$ cat config.mk
export PLATFORM = asap7
export DESIGN_NAME = alu_arbiter
export DESIGN_NICKNAME = d
export VERILOG_FILES = /design/src/rtl/alu_arbiter.sv
export SDC_FILE = /design/constraint.sdc
export NUM_CORES = 1
export LEC_CHECK = 0
export ABC_AREA = 1
export BUFFER_PORTS_ARGS = -buffer_cell BUFx3_ASAP7_75t_R
export CAP_MARGIN = 20
export CORE_MARGIN = 0.5
export CORE_UTILIZATION = 30
export CORNER = TC
export CTS_CLUSTER_DIAMETER = 30
export DETAILED_ROUTE_END_ITERATION = 7
export GPL_ROUTABILITY_DRIVEN = 0
export SYNTH_ARGS = -nofsm -noshare
export SYNTH_HDL_FRONTEND = slang
export SYNTH_SLANG_ARGS = --single-unit
$ cat constraint.sdc
# times in ps, capacitances in fF
create_clock -name clk -period 320 [get_ports clk]
set_input_delay 64 -clock clk [delete_from_list [all_inputs] [get_ports clk]]
set_output_delay 64 -clock clk [all_outputs]
set_load 10 [all_outputs]
$ cat src/rtl/alu_arbiter.sv
// Round-robin arbiter sharing one combinational ALU between two requesters.
// Operands are latched on grant, the ALU is evaluated for one cycle, and the result is held until accepted.
module alu_arbiter #(
    parameter int WIDTH = 32,
    parameter int SELW  = 4
) (
    input  logic             clk,
    input  logic             rst_n,
    input  logic [1:0]       req_valid,
    output logic [1:0]       req_ready,
    input  logic [WIDTH-1:0] req0_op1,
    input  logic [WIDTH-1:0] req0_op2,
    input  logic [SELW-1:0]  req0_sel,
    input  logic [WIDTH-1:0] req1_op1,
    input  logic [WIDTH-1:0] req1_op2,
    input  logic [SELW-1:0]  req1_sel,
    output logic [1:0]       rsp_valid,
    input  logic [1:0]       rsp_ready,
    output logic [WIDTH-1:0] rsp_res,
    output logic             rsp_z,
    output logic [WIDTH-1:0] alu_op1,
    output logic [WIDTH-1:0] alu_op2,
    output logic [SELW-1:0]  alu_sel,
    input  logic [WIDTH-1:0] alu_res,
    input  logic             alu_z,
    output logic             busy,
    output logic             gnt_id
);

    localparam logic [1:0] S_IDLE = 2'd0;
    localparam logic [1:0] S_EXEC = 2'd1;
    localparam logic [1:0] S_RESP = 2'd2;

    typedef struct packed {
        logic [WIDTH-1:0] op1;
        logic [WIDTH-1:0] op2;
        logic [SELW-1:0]  sel;
    } op_t;

    op_t        req_op [2];
    op_t        op_q, op_d;
    logic [1:0] state_q, state_d;
    logic       rr_ptr_q, rr_ptr_d;
    logic       gnt_q, gnt_d;
    logic [WIDTH-1:0] res_q;
    logic       z_q;
    logic       win;
    logic       grant;

    assign req_op[0] = '{op1: req0_op1, op2: req0_op2, sel: req0_sel};
    assign req_op[1] = '{op1: req1_op1, op2: req1_op2, sel: req1_sel};

    // A lone requester always wins; the pointer only breaks ties.
    assign win   = (&req_valid) ? rr_ptr_q : req_valid[1];
    assign grant = (state_q == S_IDLE) && (|req_valid);

    // Gated by rst_n so nothing is accepted while reset is held.
    assign req_ready[0] = rst_n && grant && !win;
    assign req_ready[1] = rst_n && grant && win;

    always_comb begin
        state_d  = state_q;
        rr_ptr_d = rr_ptr_q;
        gnt_d    = gnt_q;
        op_d     = op_q;
        case (state_q)
            S_IDLE: begin
                if (grant) begin
                    state_d  = S_EXEC;
                    gnt_d    = win;
                    rr_ptr_d = ~win;
                    op_d     = req_op[win];
                end
            end
            S_EXEC: state_d = S_RESP;
            S_RESP: begin
                if (rsp_ready[gnt_q]) begin
                    state_d = S_IDLE;
                end
            end
            default: state_d = S_IDLE;
        endcase
    end

    always_ff @(posedge clk or negedge rst_n) begin
        if (!rst_n) begin
            state_q  <= S_IDLE;
            rr_ptr_q <= 1'b0;
            gnt_q    <= 1'b0;
            op_q     <= '0;
            res_q    <= '0;
            z_q      <= 1'b0;
        end else begin
            state_q  <= state_d;
            rr_ptr_q <= rr_ptr_d;
            gnt_q    <= gnt_d;
            op_q     <= op_d;
            if (state_q == S_EXEC) begin
                res_q <= alu_res;
                z_q   <= alu_z;
            end
        end
    end

    // The ALU always sees the latched operands, never the live request buses.
    assign alu_op1 = op_q.op1;
    assign alu_op2 = op_q.op2;
    assign alu_sel = op_q.sel;

    assign rsp_valid[0] = (state_q == S_RESP) && !gnt_q;
    assign rsp_valid[1] = (state_q == S_RESP) && gnt_q;
    assign rsp_res      = res_q;
    assign rsp_z        = z_q;
    assign busy         = (state_q != S_IDLE);
    assign gnt_id       = gnt_q;

endmodule

==> results of run 1 <==
[final cells by class]
class                      count  area (um2)
fill                        1798       202.3
multi-input combinational    424       47.81
sequential                   105       39.80
timing repair buffer         309       27.96
inverter                     242       10.67
tie                          105       4.593
tap                          136       3.966
clock buffer                  11       1.298
clock inverter                 5      0.6415
[cells by family (layout without fill, tap and decap cells)]
family                 Yosys count  count (layout)
DFF                            105             105
buffers and inverters          303             567
and+or+nand+nor                183             183
other                            1             105
AOI/OAI and AO/OA              241             241
[metrics by stage]
step                std cells  hold slack (ps)  setup slack [ps]
finish                   1337            9.539             5.596
global route             1337            1.964            -9.894
CTS                      1334            6.346            -6.509
detailed placement       1313            68.94             34.03
global placement         1313            68.63             38.56
floorplan                 937            42.84             21.01
[sequential cells by signal, summed over array words and instances, names as in the netlist]
register	cells
gnt_id	1
state_q	2
rsp_res	32
alu_op2	32
alu_op1	32
alu_sel	4
rr_ptr_q	1
rsp_z	1
[layer usage]
metal	track usage, %	wire length, um	vias up
M7	0	0	-
M6	0	0	0
M5	2.975	152	0
M4	3.004	228	198
M3	16.32	1205	465
M2	17.77	935	4222
M1	-	-	3128
[power groups by stage]
stage	Combinational, uW	Sequential [uW]	Clock, uW
2_1_floorplan	1630	749	0
3_3_place_gp	2050	759	0
3_5_place_dp	2050	760	0
4_1_cts	2070	747	229
5_1_grt	2150	756	241
6_report	2070	745	223
[worst max-delay path, cell delays in order, from the launching register on]
cell and delay (ps):
DFFASRHQNx1 70, NAND2x1 22, NAND2x1 18, OR2x2 31, NOR2x1 14, BUFx6f 24
[cells in the final DEF, fill, tap and decap left out]
cell,count
BUFx3,293
INVx5,2
AO21x1,1
OAI21x1,71
BUFx4,9
OR2x2,2
BUFx8,1
CKINVDCx5p33,1
TIEHIx1,105
NAND2x1,171
OA21x2,33
AND2x2,1
NOR2x2,1
BUFx6f,16
INVx3,4
BUFx10,1
INVx1,240
AOI211x1,68
NOR2x1,5
AOI21x1,68
DFFASRHQNx1,105
NAND2x2,3
[worst paths after layout]
check,startpoint,end,slack [ps]
worst max-delay path,rr_ptr_q$_DFFE_PN0P_,req_ready[1],6
worst min-delay path,alu_res[13],rsp_res[13]$_DFFE_PN0P_,10
worst max register to register,state_q[1]$_DFFE_PN0P_,alu_op1[27]$_DFFE_PN0P_,18
min in group asynchronous,rst_n,alu_op1[2]$_DFFE_PN0P_,17
worst min register to register,gnt_id$_DFFE_PN0P_,gnt_id$_DFFE_PN0P_,65
max in group asynchronous,rst_n,alu_op1[20]$_DFFE_PN0P_,229
[repair_timing]
item / in CTS / in global routing
resized for setup: 4 / 3
endpoints found under the setup margin: 2 / 4
pin swaps: 5 / 2
setup buffers: 5 / 3
endpoints found under the hold margin: 0 / 0
==> metrics, run 1 <==
outcome=completed; Setup crit start kind=register; DR pass1 iterations=3; Synth top cells by count=INVx1 (240), NAND2x1 (173), DFFASRHQNx1 (105); Syn Area/Cell=0.1241 um2; Std-Cell Rows=68; min cycle time layout=314.4 ps; clk root buf=BUFx4; largest family of logic cells by synthesized area=compound AO/OA/AOI/OAI gates; simple-gate share of the synthesized area=15.55%; first-pass GRT wire length=4010 um; Arr. time, crit path=250 ps; P per Cell Area=22,210 nW/um2; CORE AREA=339.1 um2; final setup fails=0; Seq/Total Area, Yosys=38.52%; DR vias/cell=5.993; Worst Path Class, Setup=register to output pin; DRC violations left=0; most numerous cell in the Yosys netlist=INVx1; slew margin rel.=28.18%; Internal=1382 uW; total power draw=3037 uW; ys async rst share=100.0%; routed wire length per instance=1.886 um; top cells by area, synth=DFFASRHQNx1 (39%), NAND2x1 (15%), AOI211x1 (12%), INVx1 (10%), OAI21x1 (8.0%); Seq pwr share=24.5%; final hold violation count=0; Setup crit end kind=output pin; fin area=136.7 um2; Worst EP required=256 ps; Post-Route WL=2521 um; Slew Viols, Final=0; GR Overflow Total=0; Core Util, Final=40.33%; total track usage=8.168%; register bit total from synthesis=105; hold path depth=2; HPWL Detailed=1816 um; area share of fa/ha/maj cells after synthesis=0%; CTS buffer count=9; Final Cycle Share=98.25%; vias in the first global route=8,105; die area=382.6 um2; Area Growth Syn to Fin=32.32%; IO Port Bufs=281; compound-cell area share of the yosys netlist=30.54%; Net Switching=1655 uW; clock latency on the worst-skew pair=68 ps; XOR/XNOR Fraction of Synth Area=0%; Sw Share=54.50%; Hold WC Path Type=primary input to register; synthesized instance count=833; layout cell share with drive strength beyond 1=30.56%; Yosys top cell area share=38.52%; io pins=282; clock-pin slew on the worst setup and hold paths=33 ps; Final TNS setup=0 ps; Synth warnings=1; VDD IR-drop max=0.004263 V; clock group share of total power=7.3%; Comb power frac=68.1%; Sink Count=105; ANT nets after route=0; crit path max fanout=2; CTS Hold Buffers Added=0; max cap viols=0; iteration-0 DRC count of the detailed router=97; routed vias=8,013; synthesized cell area=103.3 um2; worst clock skew=5.032 ps; FF-to-FF path depth=7; CTS H-Tree Depth=3; Layout Nets=1,371; largest net degree at the start of global routing=106; Synth area leader=DFFASRHQNx1; Synth Flop Type=DFFASRHQNx1; CTS Buffer Depth=2; Antenna diodes=0; Distinct cells, synth=21; CTS tree=built; Chip Width=19.56 um; leakage power total=0.09055 uW; unrepaired setup endpoints after global routing=yes; Slew @ Worst Pin=229.8 ps; maximum clock rate=3181 MHz; Initial Util=30.48%; die height=19.56 um; Post-DP Area=133.8 um2
Power figures use the tool's default switching activity.
==> inputs of run 2 (changes only) <==
--- a/config.mk
+++ b/config.mk
@@ -6,13 +6,13 @@
 export NUM_CORES = 1
 export LEC_CHECK = 0
 export ABC_AREA = 1
-export BUFFER_PORTS_ARGS = -buffer_cell BUFx3_ASAP7_75t_R
 export CAP_MARGIN = 20
 export CORE_MARGIN = 0.5
 export CORE_UTILIZATION = 30
 export CORNER = TC
 export CTS_CLUSTER_DIAMETER = 30
 export DETAILED_ROUTE_END_ITERATION = 7
+export DONT_BUFFER_PORTS = 1
 export GPL_ROUTABILITY_DRIVEN = 0
 export SYNTH_ARGS = -nofsm -noshare
 export SYNTH_HDL_FRONTEND = slang
==> constraint.sdc (replaced) <==
# times in ps, capacitances in fF
create_clock -name clk -period 320 [get_ports clk]
set_input_delay 16 -clock clk [delete_from_list [all_inputs] [get_ports clk]]
set_output_delay 16 -clock clk [all_outputs]
set_load 10 [all_outputs]
==> run 2 against run 1 <==
Against the previous run:
- the flow now finishes with violations (negative hold slack)
- hold slack worse by 29 ps
- sequential power hardly changed
- cell area is 7.2% higher
- first-iteration DRC count is 48% higher
- largest power group unchanged
- non-clock buffer count is 182 higher
- clock power shrank 2%
==> metrics, run 2 (synthesis results as in run 1) <==
area of the multi-input gates=47.75 um2 (-0.12%); die area=382.6 um2 (unchanged); DR pass1 iterations=3 (unchanged); IO Port Bufs=0 (-100%); Final WS setup=13.53 ps (+7.930 ps); Final TNS setup=0 ps (unchanged); final-layout fill cell count=1,599 (-11%); DR vias/cell=5.961 (-0.55%); Slew @ Worst Pin=212.8 ps (-17.06 ps); worst clock skew=4.632 ps (-0.4004 ps); ANT nets after route=0 (unchanged); vias in the first global route=7,506 (-7.4%); Area Growth Syn to Fin=41.86%; commonest non-fill, non-tap cell in the layout=BUFx2; clock-pin slew on the worst setup and hold paths=34 ps (about the same); Worst EP required=304 ps (+48 ps); most frequent cells in the layout=BUFx2 (463), INVx1 (240), NAND2x1 (172); P per Cell Area=21,440 nW/um2 (-3.5%); Layout Nets=1,553 (+13%); Arr. time, crit path=290 ps (+40 ps); min cycle time layout=306.5 ps (-7.930 ps); Slew Viols, Final=0 (unchanged); WHS=-19.55 ps (-29.09 ps); first-pass GRT wire length=3749 um (-6.5%); Setup crit start kind=register; Std-Cell Rows=68 (unchanged); routed wire length per instance=1.787 um (-5.2%); outcome=finished with violations; clock latency on the worst-skew pair=69 ps (about the same); max cap viols=0 (unchanged); Hold WC Path Type=primary input to register; iteration-0 DRC count of the detailed router=144 (+48%); Setup crit end kind=output pin; Chip Width=19.56 um (unchanged); CORE AREA=339.1 um2 (unchanged); DRC violations left=0 (unchanged); fin cells=1,519 (+14%); unrepaired setup endpoints after global routing=no; Inst Count DP=1,029 (-22%); CTS buffer count=9 (unchanged); CTS Buffer Depth=2 (unchanged); largest net degree at the start of global routing=106 (unchanged); Worst Path Class, Setup=register to output pin; final setup fails=0 (unchanged); routed vias=9,054 (+13%); Core Util, Final=43.24% (+2.9 points); die height=19.56 um (unchanged); VDD IR-drop max=0.007765 V (+82%); Post-Route WL=2714 um (+7.7%); maximum clock rate=3263 MHz (+2.6%); pre-CTS worst setup slack=35.45 ps (+1.419 ps); CTS H-Tree Depth=3 (unchanged); Antenna diodes=0 (unchanged); GR Overflow Total=0 (unchanged); Sequential cell area=39.80 um2 (unchanged); failing checks=negative hold slack; io pins=282 (unchanged); clk root buf=BUFx4; CTS tree=built; HPWL Detailed=1543 um (-15%); crit path max fanout=2 (unchanged); total track usage=7.694% (-0.47 points); layout cell share with drive strength beyond 1=39.62% (+9.1 points); Sink Count=105 (unchanged); leakage power total=0.09730 uW (+7.5%); slew margin rel.=33.51% (+5.3 points); Final Cycle Share=95.77% (-2.5 points); final hold violation count=82 (+82); Initial Util=30.48% (unchanged)
==> run 2: changes by cell type in the layout (fill, tap and decap cells not counted), moves of 2 or more <==
cell     before  now
BUFx16f       0    2
BUFx2         0  463
BUFx3       293   11
BUFx6f       16    9
BUFx8         1    3
INVx3         4    1
INVx6         0    2
==> run 2: metrics by stage <==
step	area (um2)	total power, uW	hold WS (ps)
finish	146.6	3143	-19.55
detailed placement	108.9	2459	-2.856
global route	146.6	3246	-26.27
floorplan	107.9	2377	-5.163
global placement	108.9	2453	-2.797
CTS	127.3	2929	-45.51
==> run 2: area by class of cell <==
cell class / count / share of cell area [%]
clock buffers: 9 / 0.6266
clock inverters: 7 / 0.6564
inverters: 242 / 7.270
multi-input cells: 424 / 32.57
flip-flops and latches: 105 / 27.15
well taps: 136 / 2.705
tie cells: 105 / 3.133
repair buffers: 491 / 25.89
==> run 2: worst paths after layout <==
kind | from | endpoint | slack [ps] | cells past startpoint
max in group asynchronous | rst_n | alu_op1[26]$_DFFE_PN0P_ | 244 | 4
max reg2reg | rr_ptr_q$_DFFE_PN0P_ | alu_op2[12]$_DFFE_PN0P_ | 27 | 8
min in group asynchronous | rst_n | alu_op2[24]$_DFFE_PN0P_ | -1 | 4
min | alu_res[25] | rsp_res[25]$_DFFE_PN0P_ | -20 | 3
min reg2reg | gnt_id$_DFFE_PN0P_ | gnt_id$_DFFE_PN0P_ | 68 | 1
max | state_q[0]$_DFFE_PN0P_ | req_ready[1] | 14 | 6
==> run 2: repair_timing <==
item                                    in CTS  in global routing
setup buffers                                1                  5
pin swaps                                    0                  4
hold buffers                               212                254
cloned                                       1                  1
endpoints found under the setup margin       1                  2
endpoints found under the hold margin      209                102
==> run 2: power by group <==
group / switching (uW) / leakage [uW] / internal [uW]
Sequential: 88.7 / 0.0184 / 660
Combinational: 1470 / 0.0769 / 704
Clock: 153 / 0.00204 / 66.0
Total: 1710 / 0.0973 / 1430
==> run 2: routing by layer <==
layer	part of all wire [%]	global-route usage, %	wire, um	vias up
M1	-	-	-	3492
M2	34	16.39	924	4761
M3	51	15.63	1386	604
M4	9.4	2.771	254	197
M5	5.5	2.901	149	0
M6	0	0	0	0
M7	0	0	0	-
==> run 2: critical path, stage by stage, from the launching register on <==
cell         delay [ps]
DFFASRHQNx1          74
NAND2x2              24
BUFx3                21
BUFx3                29
OR2x2                33
NOR2x1               13
BUFx6f               25
==> inputs of run 3 (changes only) <==
--- a/config.mk
+++ b/config.mk
@@ -7,6 +7,7 @@
 export LEC_CHECK = 0
 export ABC_AREA = 1
 export CAP_MARGIN = 20
+export CORE_ASPECT_RATIO = 1.2
 export CORE_MARGIN = 0.5
 export CORE_UTILIZATION = 30
 export CORNER = TC
@@ -14,6 +15,7 @@
 export DETAILED_ROUTE_END_ITERATION = 7
 export DONT_BUFFER_PORTS = 1
 export GPL_ROUTABILITY_DRIVEN = 0
+export SLEW_MARGIN = 25
 export SYNTH_ARGS = -nofsm -noshare
 export SYNTH_HDL_FRONTEND = slang
 export SYNTH_SLANG_ARGS = --single-unit
==> run 3 against run 2 <==
Against the previous run:
- the flow still finishes with violations (negative hold slack)
- clock power barely moved
- sequential share of layout area is 0.19 points lower
- critical path depth rose by 2
- first-iteration DRC count fell by 4.2%
- sequential cell count unchanged
- total power about the same
- non-clock buffer count is 6 higher
- sequential power is essentially flat
- hold slack got worse by 22 ps
- maximum frequency down 1.1%
- clock skew is 0.58 ps lower
- critical path type is now register to register
- largest cell class unchanged
- highest routed layer unchanged
==> metrics, run 3 (synthesis results as in run 1) <==
CTS H-Tree Depth=3 (unchanged); final setup fails=0 (unchanged); Setup crit end kind=register; die height=21.33 um (+9.0%); DRC violations left=0 (unchanged); io pins=282 (unchanged); hold_sp=req1_op2[19]; commonest non-fill, non-tap cell in the layout=BUFx2; Slew Viols, Final=0 (unchanged); clock latency on the worst-skew pair=71 ps (+2 ps); Area Growth Syn to Fin=42.88%; Setup crit start kind=register; CTS tree=built; Post-Route WL=2779 um (+2.4%); r2r startpoint=rr_ptr_q$_DFFE_PN0P_; P per Cell Area=21,300 nW/um2 (-0.65%); Chip Width=17.94 um (-8.3%); first-pass GRT wire length=3933 um (+4.9%); WHS=-41.08 ps (-21.53 ps); slew margin rel.=29.72% (-3.8 points); leakage power total=0.09799 uW (+0.72%); Core Util, Final=43.14% (-0.097 points); FF-to-FF path depth=8 (unchanged); layout cell share with drive strength beyond 1=39.88% (+0.26 points); Sink Count=105 (unchanged); CORE AREA=342.3 um2 (+0.94%); CTS buffer count=9 (unchanged); min cycle time layout=309.9 ps (+3.472 ps); final hold violation count=68 (-17%); r2r endpoint=alu_op1[19]$_DFFE_PN0P_; final-layout fill cell count=1,564 (-2.2%); DR WL M4=246 um (-3.1%); GR Overflow Total=0 (unchanged); Worst EP required=376 ps (+72 ps); Worst Path Class, Setup=register to register; iteration-0 DRC count of the detailed router=138 (-4.2%); routed vias=9,083 (+0.32%); largest stage delay on the critical path=72 ps (-2 ps); crit path cell chain=BUFx6f, BUFx24, AOI211x1, BUFx2, OAI21x1, BUFx2, NAND2x1, BUFx2; Crit. Startpoint=rr_ptr_q$_DFFE_PN0P_; Final Cycle Share=96.86% (+1.1 points); clock-pin slew on the worst setup and hold paths=33 ps (about the same); Hold WC Path Type=primary input to register; Arr. time, crit path=366 ps (+75 ps); routed wl M3=1469 um (+6.0%); total track usage=8.198% (+0.50 points); worst clock skew=4.052 ps (-0.5796 ps); IO Port Bufs=0 (unchanged); DR pass1 iterations=3 (unchanged); failing checks=negative hold slack; Initial Util=30.19% (-0.28 points); clk root buf=BUFx4; DR vias/cell=5.902 (-0.98%); crit path max fanout=45 (+43); unrepaired setup endpoints after global routing=no; flop2flop setup slack=10 ps (-17 ps); routed wire length per instance=1.806 um (+1.1%); max cap viols=0 (unchanged); crit path to=alu_op1[19]$_DFFE_PN0P_; die area=382.7 um2 (about the same); CTS Buffer Depth=2 (unchanged); slowest CP cell=DFFASRHQNx1; outcome=finished with violations; Antenna diodes=0 (unchanged); most frequent cells in the layout=BUFx2 (471), INVx1 (240), NAND2x1 (172); Layout Nets=1,559 (+0.39%); CP dominant cell by count=BUFx2; Std-Cell Rows=75 (+10%); HPWL Detailed=1663 um (+7.8%); maximum clock rate=3226 MHz (-1.1%); VDD IR-drop max=0.007568 V (-2.5%); Final TNS setup=0 ps (unchanged); vias in the first global route=7,922 (+5.5%); M2 WL=909 um (-1.6%); largest net degree at the start of global routing=106 (unchanged); Slew @ Worst Pin=224.9 ps (+12.14 ps); ANT nets after route=0 (unchanged)
-- run 3: cell type report --
class                   instances  area, um2  area share, %
well taps                     150      4.374          2.962
flip-flops and latches        105      39.80          26.96
repair buffers                497      38.56          26.12
tie cells                     105      4.593          3.110
inverters                     242      10.66          7.218
clock buffers                   9     0.9185         0.6221
clock inverters                 7     0.9914         0.6715
multi-input cells             424      47.75          32.34
-- run 3: timing repair --
item	CTS	global route
endpoints found under the hold margin	208	105
endpoints found under the setup margin	1	0
setup buffers	1	0
hold buffers	217	257
-- run 3: how the worst min path moves through the flow --
stage,depth (start not counted),slack [ps],to
after detailed placement,0,-4,alu_op1[0]$_DFFE_PN0P_
after global placement,0,-3,alu_op1[0]$_DFFE_PN0P_
after CTS,4,-47,alu_sel[0]$_DFFE_PN0P_
after floorplan,0,-5,alu_op1[0]$_DFFE_PN0P_
after global routing,4,-48,alu_op2[19]$_DFFE_PN0P_
final,4,-41,alu_op2[19]$_DFFE_PN0P_
-- run 3: report_power, final --
| group | internal [uW] | switching (uW) |
|---|---|---|
| combinational | 699 | 1480 |
| sequential | 660 | 89.7 |
| clock | 66.6 | 155 |
-- run 3: routing by layer --
metal | GRT usage (%) | part of all wire (%)
M2 | 16.01 | 33
M3 | 17.41 | 53
M4 | 2.827 | 8.9
M5 | 3.804 | 5.5
M6 | 0 | 0
M7 | 0 | 0
-- run 3: critical path, delay by kind of cell, from the launching register on --
kind                   cells  cell delay (ps)
flip-flops                 1               72
AND/OR/NAND/NOR            1                9
buffers and inverters      5              149
AO/OA/AOI/OAI              2               31
-- run 3: through the flow --
step                cells  total power [uW]  instance area (um2)  setup WS [ps]
floorplan             937              2377                107.9          54.02
global placement     1046              2478                109.9          49.42
detailed placement   1046              2484                109.9          52.70
CTS                  1281              2954                128.5          12.59
global route         1539              3249                147.7          1.795
finish               1539              3145                147.7          10.05
